$ cat src/rtl/phy_clk_sched.sv
// phy_clk_sched: clk_32f-synchronous rate scheduler for the PHY striping/serializer datapath.
// Latency: every output is registered; strobes line up with the cycle in which phase shows the
//          matching value, and mask changes take effect from phase 0 of the following frame.
// Backpressure: none on the datapath; reconfiguration uses a cfg_req/cfg_ack handshake and is
//          applied only on a 32-cycle frame boundary.
// Ports: clk_32f (sole clock), reset (async, active-high), enable (run/shutdown level),
//        cfg_req/cfg_mask/cfg_ack (mask reconfiguration), en_4f/en_2f/en_f (1/8, 1/16, 1/32 strobes),
//        frame_end (phase 31 pulse), phase (frame counter), active_mask {f,2f,4f}, ready (RUN only),
//        state (IDLE=0, SETTLE=1, RUN=2, DRAIN=3).
// Optional: define PHY_CLK_SQUARE_OUT_EN to add clk_4f_o/clk_2f_o/clk_f_o 50% square outputs.
module phy_clk_sched #(
   parameter int         SETTLE_CYCLES = 64,
   parameter logic [2:0] INIT_MASK     = 3'b111
) (
   input  logic       clk_32f,
   input  logic       reset,
   input  logic       enable,
   input  logic       cfg_req,
   input  logic [2:0] cfg_mask,
   output logic       cfg_ack,
   output logic       en_4f,
   output logic       en_2f,
   output logic       en_f,
   output logic       frame_end,
   output logic [4:0] phase,
   output logic [2:0] active_mask,
   output logic       ready,
   output logic [1:0] state
`ifdef PHY_CLK_SQUARE_OUT_EN
   ,
   output logic       clk_4f_o,
   output logic       clk_2f_o,
   output logic       clk_f_o
`endif
);

   typedef enum logic [1:0] {
      IDLE   = 2'd0,
      SETTLE = 2'd1,
      RUN    = 2'd2,
      DRAIN  = 2'd3
   } state_t;

   localparam logic [7:0] SETTLE_LAST = 8'(SETTLE_CYCLES - 1);

   state_t     st, st_n;
   logic [7:0] cnt, cnt_n;
   logic [4:0] phase_n;
   logic [2:0] mask_n;
   logic       seen, seen_n;
   logic       pend, pend_n;
   logic       drain_first, drain_first_n;
   logic       ack_n;
   logic       accept;
   logic       counting_n;

   assign state = st;

   always_comb begin
      st_n          = st;
      cnt_n         = cnt;
      phase_n       = phase;
      mask_n        = active_mask;
      pend_n        = pend;
      ack_n         = 1'b0;
      drain_first_n = 1'b0;
      // Requests are taken only in RUN; a request raised during DRAIN or SETTLE
      // waits (still high, flag still clear) until the scheduler is back in RUN.
      accept        = cfg_req & ~seen & (st == RUN);
      seen_n        = cfg_req & (seen | accept);
      case (st)
         IDLE: begin
            phase_n = 5'd0;
            if (enable) begin
               st_n   = SETTLE;
               mask_n = INIT_MASK;
               cnt_n  = 8'd0;
            end
         end
         SETTLE: begin
            if (!enable) begin
               st_n   = IDLE;
               mask_n = 3'b000;
            end else if (cnt == SETTLE_LAST) begin
               st_n    = RUN;
               phase_n = 5'd0;
            end else begin
               cnt_n = cnt + 8'd1;
            end
         end
         RUN: begin
            phase_n = phase + 5'd1;
            if (accept) pend_n = 1'b1;
            if (!enable || accept) begin
               st_n          = DRAIN;
               drain_first_n = 1'b1;
            end
         end
         DRAIN: begin
            phase_n = phase + 5'd1;
            // The entry cycle never counts as the boundary, so a drain entered
            // at phase 31 runs one full extra frame.
            if (phase == 5'd31 && !drain_first) begin
               if (!enable) begin
                  st_n   = IDLE;
                  mask_n = 3'b000;
                  pend_n = 1'b0;
               end else begin
                  st_n = RUN;
                  if (pend) begin
                     mask_n = cfg_mask;
                     ack_n  = 1'b1;
                     pend_n = 1'b0;
                  end
               end
            end
         end
         default: st_n = IDLE;
      endcase
      counting_n = (st_n == RUN) || (st_n == DRAIN);
   end

   // Strobes are computed from next-cycle phase/mask so they appear together
   // with the phase value they decode.
   always_ff @(posedge clk_32f or posedge reset) begin
      if (reset) begin
         st          <= IDLE;
         cnt         <= 8'd0;
         phase       <= 5'd0;
         active_mask <= 3'b000;
         seen        <= 1'b0;
         pend        <= 1'b0;
         drain_first <= 1'b0;
         cfg_ack     <= 1'b0;
         en_4f       <= 1'b0;
         en_2f       <= 1'b0;
         en_f        <= 1'b0;
         frame_end   <= 1'b0;
         ready       <= 1'b0;
      end else begin
         st          <= st_n;
         cnt         <= cnt_n;
         phase       <= phase_n;
         active_mask <= mask_n;
         seen        <= seen_n;
         pend        <= pend_n;
         drain_first <= drain_first_n;
         cfg_ack     <= ack_n;
         en_4f       <= counting_n & mask_n[0] & (phase_n[2:0] == 3'd7);
         en_2f       <= counting_n & mask_n[1] & (phase_n[3:0] == 4'd15);
         en_f        <= counting_n & mask_n[2] & (phase_n == 5'd31);
         frame_end   <= counting_n & (phase_n == 5'd31);
         ready       <= (st_n == RUN);
      end
   end

`ifdef PHY_CLK_SQUARE_OUT_EN
   always_ff @(posedge clk_32f or posedge reset) begin
      if (reset) begin
         clk_4f_o <= 1'b0;
         clk_2f_o <= 1'b0;
         clk_f_o  <= 1'b0;
      end else begin
         clk_4f_o <= counting_n & mask_n[0] & phase_n[2];
         clk_2f_o <= counting_n & mask_n[1] & phase_n[3];
         clk_f_o  <= counting_n & mask_n[2] & phase_n[4];
      end
   end
`endif

endmodule

$ cat config.mk
export PLATFORM = ihp-sg13g2
export DESIGN_NAME = phy_clk_sched
export DESIGN_NICKNAME = d
export VERILOG_FILES = /design/src/rtl/phy_clk_sched.sv
export SDC_FILE = /design/constraint.sdc
export NUM_CORES = 1
export LEC_CHECK = 0
export BUFFER_PORTS_ARGS = -buffer_cell sg13g2_buf_4
export CAP_MARGIN = 20
export CORE_MARGIN = 35
export CORE_UTILIZATION = 56
export DETAILED_ROUTE_END_ITERATION = 8
export PLACE_DENSITY = 0.81
export SETUP_SLACK_MARGIN = 0.05
export SLEW_MARGIN = 40
export SYNTH_ARGS = -nofsm -noshare
export SYNTH_HDL_FRONTEND = slang
export SYNTH_SLANG_ARGS = --single-unit
$ cat constraint.sdc
create_clock -name clk_32f -period 1.2 [get_ports clk_32f]
set_input_delay 0.12 -clock clk_32f [delete_from_list [all_inputs] [get_ports clk_32f]]
set_output_delay 0.12 -clock clk_32f [all_outputs]
set_load 0.02 [all_outputs]
**Yosys cells after proc, flatten, opt, wreduce, memory -nomap -nowiden**

Cells that the tools add are included.

- $add $sub $neg: 2
- Equal/unequal tests: 15
- Mux-type cells: 29
- Bitwise gates (word level): 12
- Reduce and logical (&&, ||, !) cells: 11

Operators with widths:

| operator | count |
|---|---|
| $mux 8 | 3 |
| $pmux 8 s2 | 1 |
| $mux 3 | 5 |
| $pmux 5 s3 | 1 |
| $mux 2 | 6 |
| $and 1x1->1 | 10 |
| $eq 5x5->1 const B | 2 |
| $mux 5 | 2 |
| $ne 2x2->1 const B | 5 |
| $pmux 3 s3 | 1 |
| $add 8x1->8 const B | 1 |
| $eq 2x2->1 const B | 4 |
| $eq 8x6->1 const B | 1 |
| $mux 1 | 8 |
| $pmux 2 s4 | 1 |
| $add 5x1->5 const B | 1 |
| $eq 4x4->1 const B | 1 |
| $reduce_and 4->1 | 1 |
| $reduce_bool 2->1 | 2 |
| $eq 3x3->1 const B | 1 |
| $reduce_and 3->1 | 1 |
| $eq 2x1->1 const B | 1 |
| $logic_not 1->1 | 2 |
| $logic_not 2->1 | 1 |
| other kinds (6) | 7 |

- Bits in registers: 27
- Input port bits: 7
- Output and inout bits: 16
- Word-level logic and storage cells: 82

**Longest topological paths before layout**

Gate-level depths: netlist of the first run.

- Word-level depth: 10
- Depth in mapped cells: 5
- Mapped depth without buffers: 4

**Worst setup path after synthesis of the first run**

Ideal clock, no wire load.

- Path type: reg-to-reg
- From: reg phase[0]
- To: reg en_4f
- Setup time: 124 ps
- Arrival: 851 ps
- Required time: 1076 ps
- Slack: 225 ps
- Cell stages (with the launch flop): 6
- Buffers on the path: 1
- Period minus slack after synthesis: 975 ps
- Cells stage by stage: dfrbpq_1 > nand4_1 > buf_4 > or4_1 > nand4_1 > nor2b_1

- Elaborated cells between the ends (all ways): 16
- Classes of those cells: 1 x add/sub; 4 x eq/ne; 7 x mux; 2 x bitwise; 2 x reduce/logical

RTL lines:

| item | RTL line | source |
|---|---|---|
| start, declared | 25 | `output logic [4:0] phase,` |
| start signal, assigned | 143 | `phase <= phase_n;` |
| $eq 5x5->1 | 103 | `if (phase == 5'd31 && !drain_first) begin` |
| $logic_and 1x1->1 | 103 |  |
| $mux 3 | 103 |  |
| $pmux 3 s3 | 71 | `case (st)` |
| via mask_n[0] | 49 | `logic [2:0] mask_n;` |
| $and 1x1->1 (2 in a row) | 149 | `en_4f <= counting_n & mask_n[0] & (phase_n[2:0] == 3'd7);` |
| end signal, assigned | 149 |  |
| end, declared | 21 | `output logic en_4f,` |

The timed path passes the listed nets, and every way through them passes these cells.
A chain may end at the register's enable or synchronous reset.

**Worst setup path in the final report of the first run**

- From: reg cnt[0]
- To: reg cnt[7]

- Cells in the longest elaborated chain, start to end: 4
- Elaborated cells between the ends (all ways): 7
- Classes of those cells: 1 x add/sub; 2 x eq/ne; 3 x mux; 1 x reduce/logical

RTL lines:

| item | RTL line | source |
|---|---|---|
| start, declared | 47 | `logic [7:0] cnt, cnt_n;` |
| start signal, assigned | 142 | `cnt <= cnt_n;` |
| $add 8x1->8 | 88 | `cnt_n = cnt + 8'd1;` |
| $mux 8 | 84 | `end else if (cnt == SETTLE_LAST) begin` |
| $mux 8 | 81 | `if (!enable) begin` |
| $pmux 8 s2 | 71 |  |

Several ways; a longest one is shown, not always the timed one. The select of a mux whose other input is x is not followed.

==> results of run 1 <==
==> logic make-up after synthesis <==
logic type | Yosys count | synth area share, %
buffers and inverters | 18 | 5.00
AO/OA/AOI/OAI | 43 | 18.0
AND/OR/NAND/NOR | 59 | 21.9
flip-flops | 27 | 52.8
XOR/XNOR | 4 | 2.32
==> what timing repair did <==
item,CTS,global route
gates resized for setup,0,1
setup buffers,0,4
endpoints found under the setup margin,0,18
==> cell type report <==
class / count / area [µm²] / area share [%]
clock buffer: 5 / 45.4 / 1.53
timing repair buffer: 42 / 474 / 15.9
clock inverter: 1 / 5.44 / 0.183
multi-input combinational: 106 / 1060 / 35.7
inverter: 12 / 65.3 / 2.20
sequential: 27 / 1320 / 44.5
==> worst max-delay path by stage <==
| stage | end | cells past startpoint |
|---|---|---|
| final | cnt[7]$_DFFE_PP0P_ | 4 |
| after global routing | cnt[1]$_DFFE_PP0P_ | 5 |
| after CTS | phase[3]$_DFF_PP0_ | 4 |
| after detailed placement | phase[3]$_DFF_PP0_ | 4 |
| after global placement | phase[4]$_DFF_PP0_ | 4 |
| after floorplan | en_4f$_DFF_PP0_ | 5 |
==> through the flow <==
stage	utilization (%)	std cells	hold WS [ns]	instance area (µm²)
6_report	73.7	193	0.0508	2970
5_1_grt	73.7	193	0.0459	2970
3_3_place_gp	71.4	183	0.277	2880
4_1_cts	72.7	189	0.0480	2930
2_1_floorplan	-	151	0.205	2510
3_5_place_dp	71.4	183	0.285	2880
==> placed cells by master (no fill, tap or decap), drive strengths merged <==
| cell type | n |
|---|---|
| buf | 47 |
| dfrbpq | 27 |
| o21ai | 15 |
| inv | 13 |
| a21o | 12 |
| nand2b | 10 |
| a21oi | 10 |
| nand2 | 9 |
| nor2 | 7 |
| nand4 | 7 |
| nor2b | 6 |
| nand3 | 6 |
| a22oi | 6 |
| nor3 | 5 |
| or2 | 3 |
| and2 | 2 |
| xor2 | 2 |
| xnor2 | 2 |
| and4 | 1 |
| nor4 | 1 |
| nand3b | 1 |
| or4 | 1 |
==> power groups by stage <==
stage | clock, mW | sequential [mW] | combinational, mW
3_5_place_dp | 0 | 1.28 | 0.110
3_3_place_gp | 0 | 1.27 | 0.106
4_1_cts | 0.274 | 1.25 | 0.111
5_1_grt | 0.305 | 1.25 | 0.120
2_1_floorplan | 0 | 1.28 | 0.0583
6_report | 0.267 | 1.25 | 0.110
==> registers in the layout (all words and copies together) (netlist names) <==
| name | count |
|---|---|
| frame_end | 1 |
| state | 2 |
| cnt | 8 |
| en_4f | 1 |
| seen | 1 |
| drain_first | 1 |
| cfg_ack | 1 |
| pend | 1 |
| active_mask | 3 |
| en_2f | 1 |
| phase | 5 |
| ready | 1 |
| en_f | 1 |
==> tightest hold or removal path, cell delays in order <==
cell and delay (ns):
buf_4 0.06, o21ai_1 0.04, inv_1 0.03
==> metal layers <==
layer / part of all wire [%] / track usage, % / wire (µm)
Metal4: 5.3 / 0 / 257
Metal5: 0 / 0 / 0
Metal3: 45 / 5.70 / 2180
Metal2: 50 / 8.64 / 2450
==> metrics.txt, run 1 <==
Hold Path Cell Cnt=3; CP Launch Point=cnt[0]$_DFFE_PP0P_; DRT iter0 DRCs=136; die width=137 µm; grt total ovfl=0; clk sink count=27; Die Area=18700 µm²; vias in the first global route=1173; R2R setup slack=0.13 ns; sequential area share after synthesis=52.8%; CP required=1.31 ns; RR Startpoint=cnt[0]$_DFFE_PP0P_; fraction of the cycle the final worst path needs=89.3%; post-route ant nets=0; worst skew pair latency=0.22 ns; Nets=201; combinational power share=6.7%; Crit path buffers/inverters=0; CP Data Arrival Time=1.18 ns; synthesized instance count=151; VDD IR max=3.31 mV; status=finished, final reports clean; die height=137 µm; hold_sp=cfg_req; Max Freq=934 MHz; Final WS setup=0.129 ns; root buffer cell=buf_2; ys flop type=dfrbpq_1; top cells by area, synth=dfrbpq_1 (53%), a21o_1 (6.1%), o21ai_1 (5.4%); standard-cell row count=16; Largest stage delay, worst path=0.27 ns; area leader, netlist=dfrbpq_1; RSZ-0062 raised after global routing=false; CP dominant cell by count=a21o_1; global-route wire length before repair=7.61 mm; kind of cell adding the most delay to the critical path=simple AND/OR/NAND/NOR gates; CP Capture Type=flip-flop; count leader, synth=dfrbpq_1; synth warn=1; setup violators final=0; clock share of power=16.4%; total power=1.63 mW; fraction of power consumed by sequential logic=76.8%; Worst Tran Pin Value=0.230 ns; drt total wl=4.89 mm; WHS Endpoint=seen$_DFF_PP0_; Total GRT Usage=3.51%; Syn Std Cell Area=2510 µm²; worst-path cell chain=and4_2 -> nand4_1 -> a21o_1 -> a21o_1; Synth top area share=52.8%; synth cell count leaders=dfrbpq_1 (27), o21ai_1 (15), a21o_1 (12), inv_1 (12), nand2b_1 (10); final hold violations=0; Clock Path Buffers=2; Final min period=1.07 ns; CP Max Fanout=8; P_int=1.36 mW; H-tree Lvls=2; share of cells above drive strength 1=17.1%; Net Switching=0.264 mW; core box area=4040 µm²; hold buffers post-CTS=0; Power per Cell Area=548 nW/µm²; FF-to-FF path depth=4; Post-Syn Nets=158; Starting Density=62.1%; largest net degree at the start of global routing=9; Critical-path top delay cell=dfrbpq_1; 1st-pass router iterations=4; Vias=1239; n_taps=0; mean post-synth cell area=16.6 µm²; Crit Path Class=reg -> reg; max-fanout violation count=0; HP Class=in -> reg; CTS tree=built; worst-case clock skew=0.0152 ns; sw frac=16.2%; via density per instance=6.42; IO Count=23; Startpoint Class=flip-flop; setup slack after placement=0.0751 ns; Cell variety after synth=26; MaxCap Viol Count=0; DR WL/cell=25.3 µm; DRC Markers=0; area delta synth->final=18.6%; Leak Pwr=83.5 nW; Antenna diodes=0; Clk pin slew, worst setup/hold paths=0.07 ns; R2R Path End=cnt[7]$_DFFE_PP0P_; Slew Limit Fails=0; HPWL after DPL=3.89 mm; Final TNS setup=0 ns; initial antenna violation count=0; port bufs=22; TritonCTS buffer count=5; fillers=182; relative slew slack=90.8%; GPL Wtd Cong=0.505; FF+latch count, synth=27
No activity file was read; power rests on OpenSTA's default activity.
==> run 2: changes to the inputs <==
--- a/config.mk
+++ b/config.mk
@@ -7,8 +7,10 @@
 export LEC_CHECK = 0
 export BUFFER_PORTS_ARGS = -buffer_cell sg13g2_buf_4
 export CAP_MARGIN = 20
+export CELL_PAD_IN_SITES_DETAIL_PLACEMENT = 0
+export CELL_PAD_IN_SITES_GLOBAL_PLACEMENT = 1
 export CORE_MARGIN = 35
-export CORE_UTILIZATION = 56
+export CORE_UTILIZATION = 45
 export DETAILED_ROUTE_END_ITERATION = 8
 export PLACE_DENSITY = 0.81
 export SETUP_SLACK_MARGIN = 0.05
==> run 2 against run 1 <==
Hold slack better by 0.017 ns. Clock-buffer cell count is the same. Design area grew 0.92%. Register-to-register slack hardly changed. Sequential power barely moved. Routed wire length shrank 1.6%. Clock power up 30%. Critical path depth up 1. Flip-flop and latch count did not move. Non-clock buffer count fell by 1. Fmax rose by 1.0%. Critical path type unchanged.
==> metrics.txt, run 2 (synthesized netlist as in run 1, its figures left out) <==
status=finished, final reports clean; Antenna diodes=0; Metal4 WL=16 µm; Critical-path top delay cell=dfrbpq_1; Leak Pwr=161 nW; final hold violations=0; via density per instance=6.01; Largest stage delay, worst path=0.26 ns; initial antenna violation count=0; Net Switching=0.272 mW; Power per Cell Area=572 nW/µm²; max FFs per register=8; HPWL after DPL=3.82 mm; Design Area, Final=3000 µm²; share of cells above drive strength 1=16.7%; TritonCTS buffer count=5; Final TNS setup=0 ns; n_taps=0; largest net degree at the start of global routing=9; Inst Count DP=185; drt total wl=4.81 mm; Hold Path Cell Cnt=3; Vias=1154; Clock Path Buffers=2; Core Util, Final=56.1%; max-fanout violation count=0; port bufs=22; IO Count=23; relative slew slack=89.7%; clock share of power=20.3%; GPL Wtd Cong=0.505; worst-case clock skew=0.00463 ns; placed cell area=2900 µm²; MaxCap Viol Count=0; DRT iter0 DRCs=83; hold_ws=0.0674 ns; setup violators final=0; post-route ant nets=0; Startpoint Class=flip-flop; Final min period=1.06 ns; HP Class=in -> reg; post-route non-filler standard cell count=192; combinational power share=6.4%; fraction of the cycle the final worst path needs=88.4%; Starting Density=46.9%; Max Freq=943 MHz; kind of cell adding the most delay to the critical path=simple AND/OR/NAND/NOR gates; fraction of power consumed by sequential logic=73.4%; WL Metal2=2.62 mm; standard-cell row count=19; CP Data Arrival Time=1.14 ns; VDD IR max=6.15 mV; CP Max Fanout=8; R2R Path End=phase[0]$_DFF_PP0_; Post-CTS Resized=0; Worst Tran Pin Value=0.258 ns; WHS Endpoint=seen$_DFF_PP0_; FF-to-FF path depth=5; hold_sp=cfg_req; Reg with most FFs=cnt; Nets=200; clk sink count=27; Clk pin slew, worst setup/hold paths=0.05 ns; Crit path buffers/inverters=1; area delta synth->final=19.7%; Die Area=20900 µm²; most frequent cells in the layout=dfrbpq_1 (27), buf_4 (27), buf_1 (17), o21ai_1 (15), inv_1 (13); R2R setup slack=0.14 ns; CP Capture Type=flip-flop; core box area=5340 µm²; Slew Limit Fails=0; DR WL/cell=25.1 µm; root buffer cell=buf_4; vias in the first global route=1220; global-route wire length before repair=7.81 mm; CP required=1.28 ns; DRC Markers=0; RR Startpoint=cnt[0]$_DFFE_PP0P_; Total GRT Usage=3.22%; CTS tree=built; grt total ovfl=0; die height=145 µm; worst skew pair latency=0.20 ns; 1st-pass router iterations=4; Metal3 wire len=2.18 mm; sw frac=15.9%; worst-path cell chain=nand4_1 -> nor3_2 -> buf_8 -> a21oi_2 -> a21o_1; H-tree Lvls=2; top flop regs=cnt (8), phase (5), active_mask (3); die width=145 µm; P_int=1.44 mW; RSZ-0062 raised after global routing=false; Crit Path Class=reg -> reg
-- run 2: how the worst max path moves through the flow --
stage               slack, ns                 end               start  depth (start not counted)
global placement         0.13  phase[3]$_DFF_PP0_  cnt[0]$_DFFE_PP0P_                          4
CTS                      0.16  cnt[6]$_DFFE_PP0P_  cnt[0]$_DFFE_PP0P_                          4
detailed placement       0.04  phase[0]$_DFF_PP0_  cnt[0]$_DFFE_PP0P_                          4
finish                   0.14  phase[0]$_DFF_PP0_  cnt[0]$_DFFE_PP0P_                          5
global route             0.08  cnt[6]$_DFFE_PP0P_  cnt[0]$_DFFE_PP0P_                          4
floorplan                0.23     en_4f$_DFF_PP0_  phase[0]$_DFF_PP0_                          5
-- run 2: worst min-delay path: cells and delay by family --
family | cells | cell delay, ns
buf+inv | 2 | 0.08
compound gates | 1 | 0.04
-- run 2: layout make-up --
cell class / count / area (µm²)
Fill cell: 303 / 2340
Multi-Input combinational cell: 106 / 1060
Inverter: 12 / 65.3
Clock buffer: 5 / 72.6
Sequential cell: 27 / 1320
Timing Repair Buffer: 41 / 475
Clock inverter: 1 / 5.44
-- run 2: power groups by stage --
| stage | combinational (mW) | sequential (mW) | clock (mW) |
|---|---|---|---|
| after CTS | 0.111 | 1.26 | 0.359 |
| after global placement | 0.108 | 1.27 | 0 |
| after detailed placement | 0.110 | 1.28 | 0 |
| after global routing | 0.123 | 1.26 | 0.390 |
| final | 0.109 | 1.26 | 0.347 |
| after floorplan | 0.0583 | 1.28 | 0 |
-- run 2: metrics by stage --
step | setup WS (ns) | total power, mW
CTS | 0.157 | 1.73
finish | 0.140 | 1.72
floorplan | 0.225 | 1.34
global placement | 0.131 | 1.38
global route | 0.0848 | 1.77
detailed placement | 0.0433 | 1.39
-- run 2: timing repair --
action | 4_1_cts | 5_1_grt
endpoints found under the setup margin | 4 | 0
hold buffers | 0 | 0
setup buffers | 1 | 0
-- run 2: per-layer routing --
| layer | GRT usage (%) | vias to the layer above | part of all wire (%) |
|---|---|---|---|
| Metal1 | - | 632 | - |
| Metal2 | 7.68 | 518 | 54 |
| Metal3 | 5.43 | 4 | 45 |
| Metal4 | 0 | 0 | 0.33 |
| Metal5 | 0 | - | 0 |
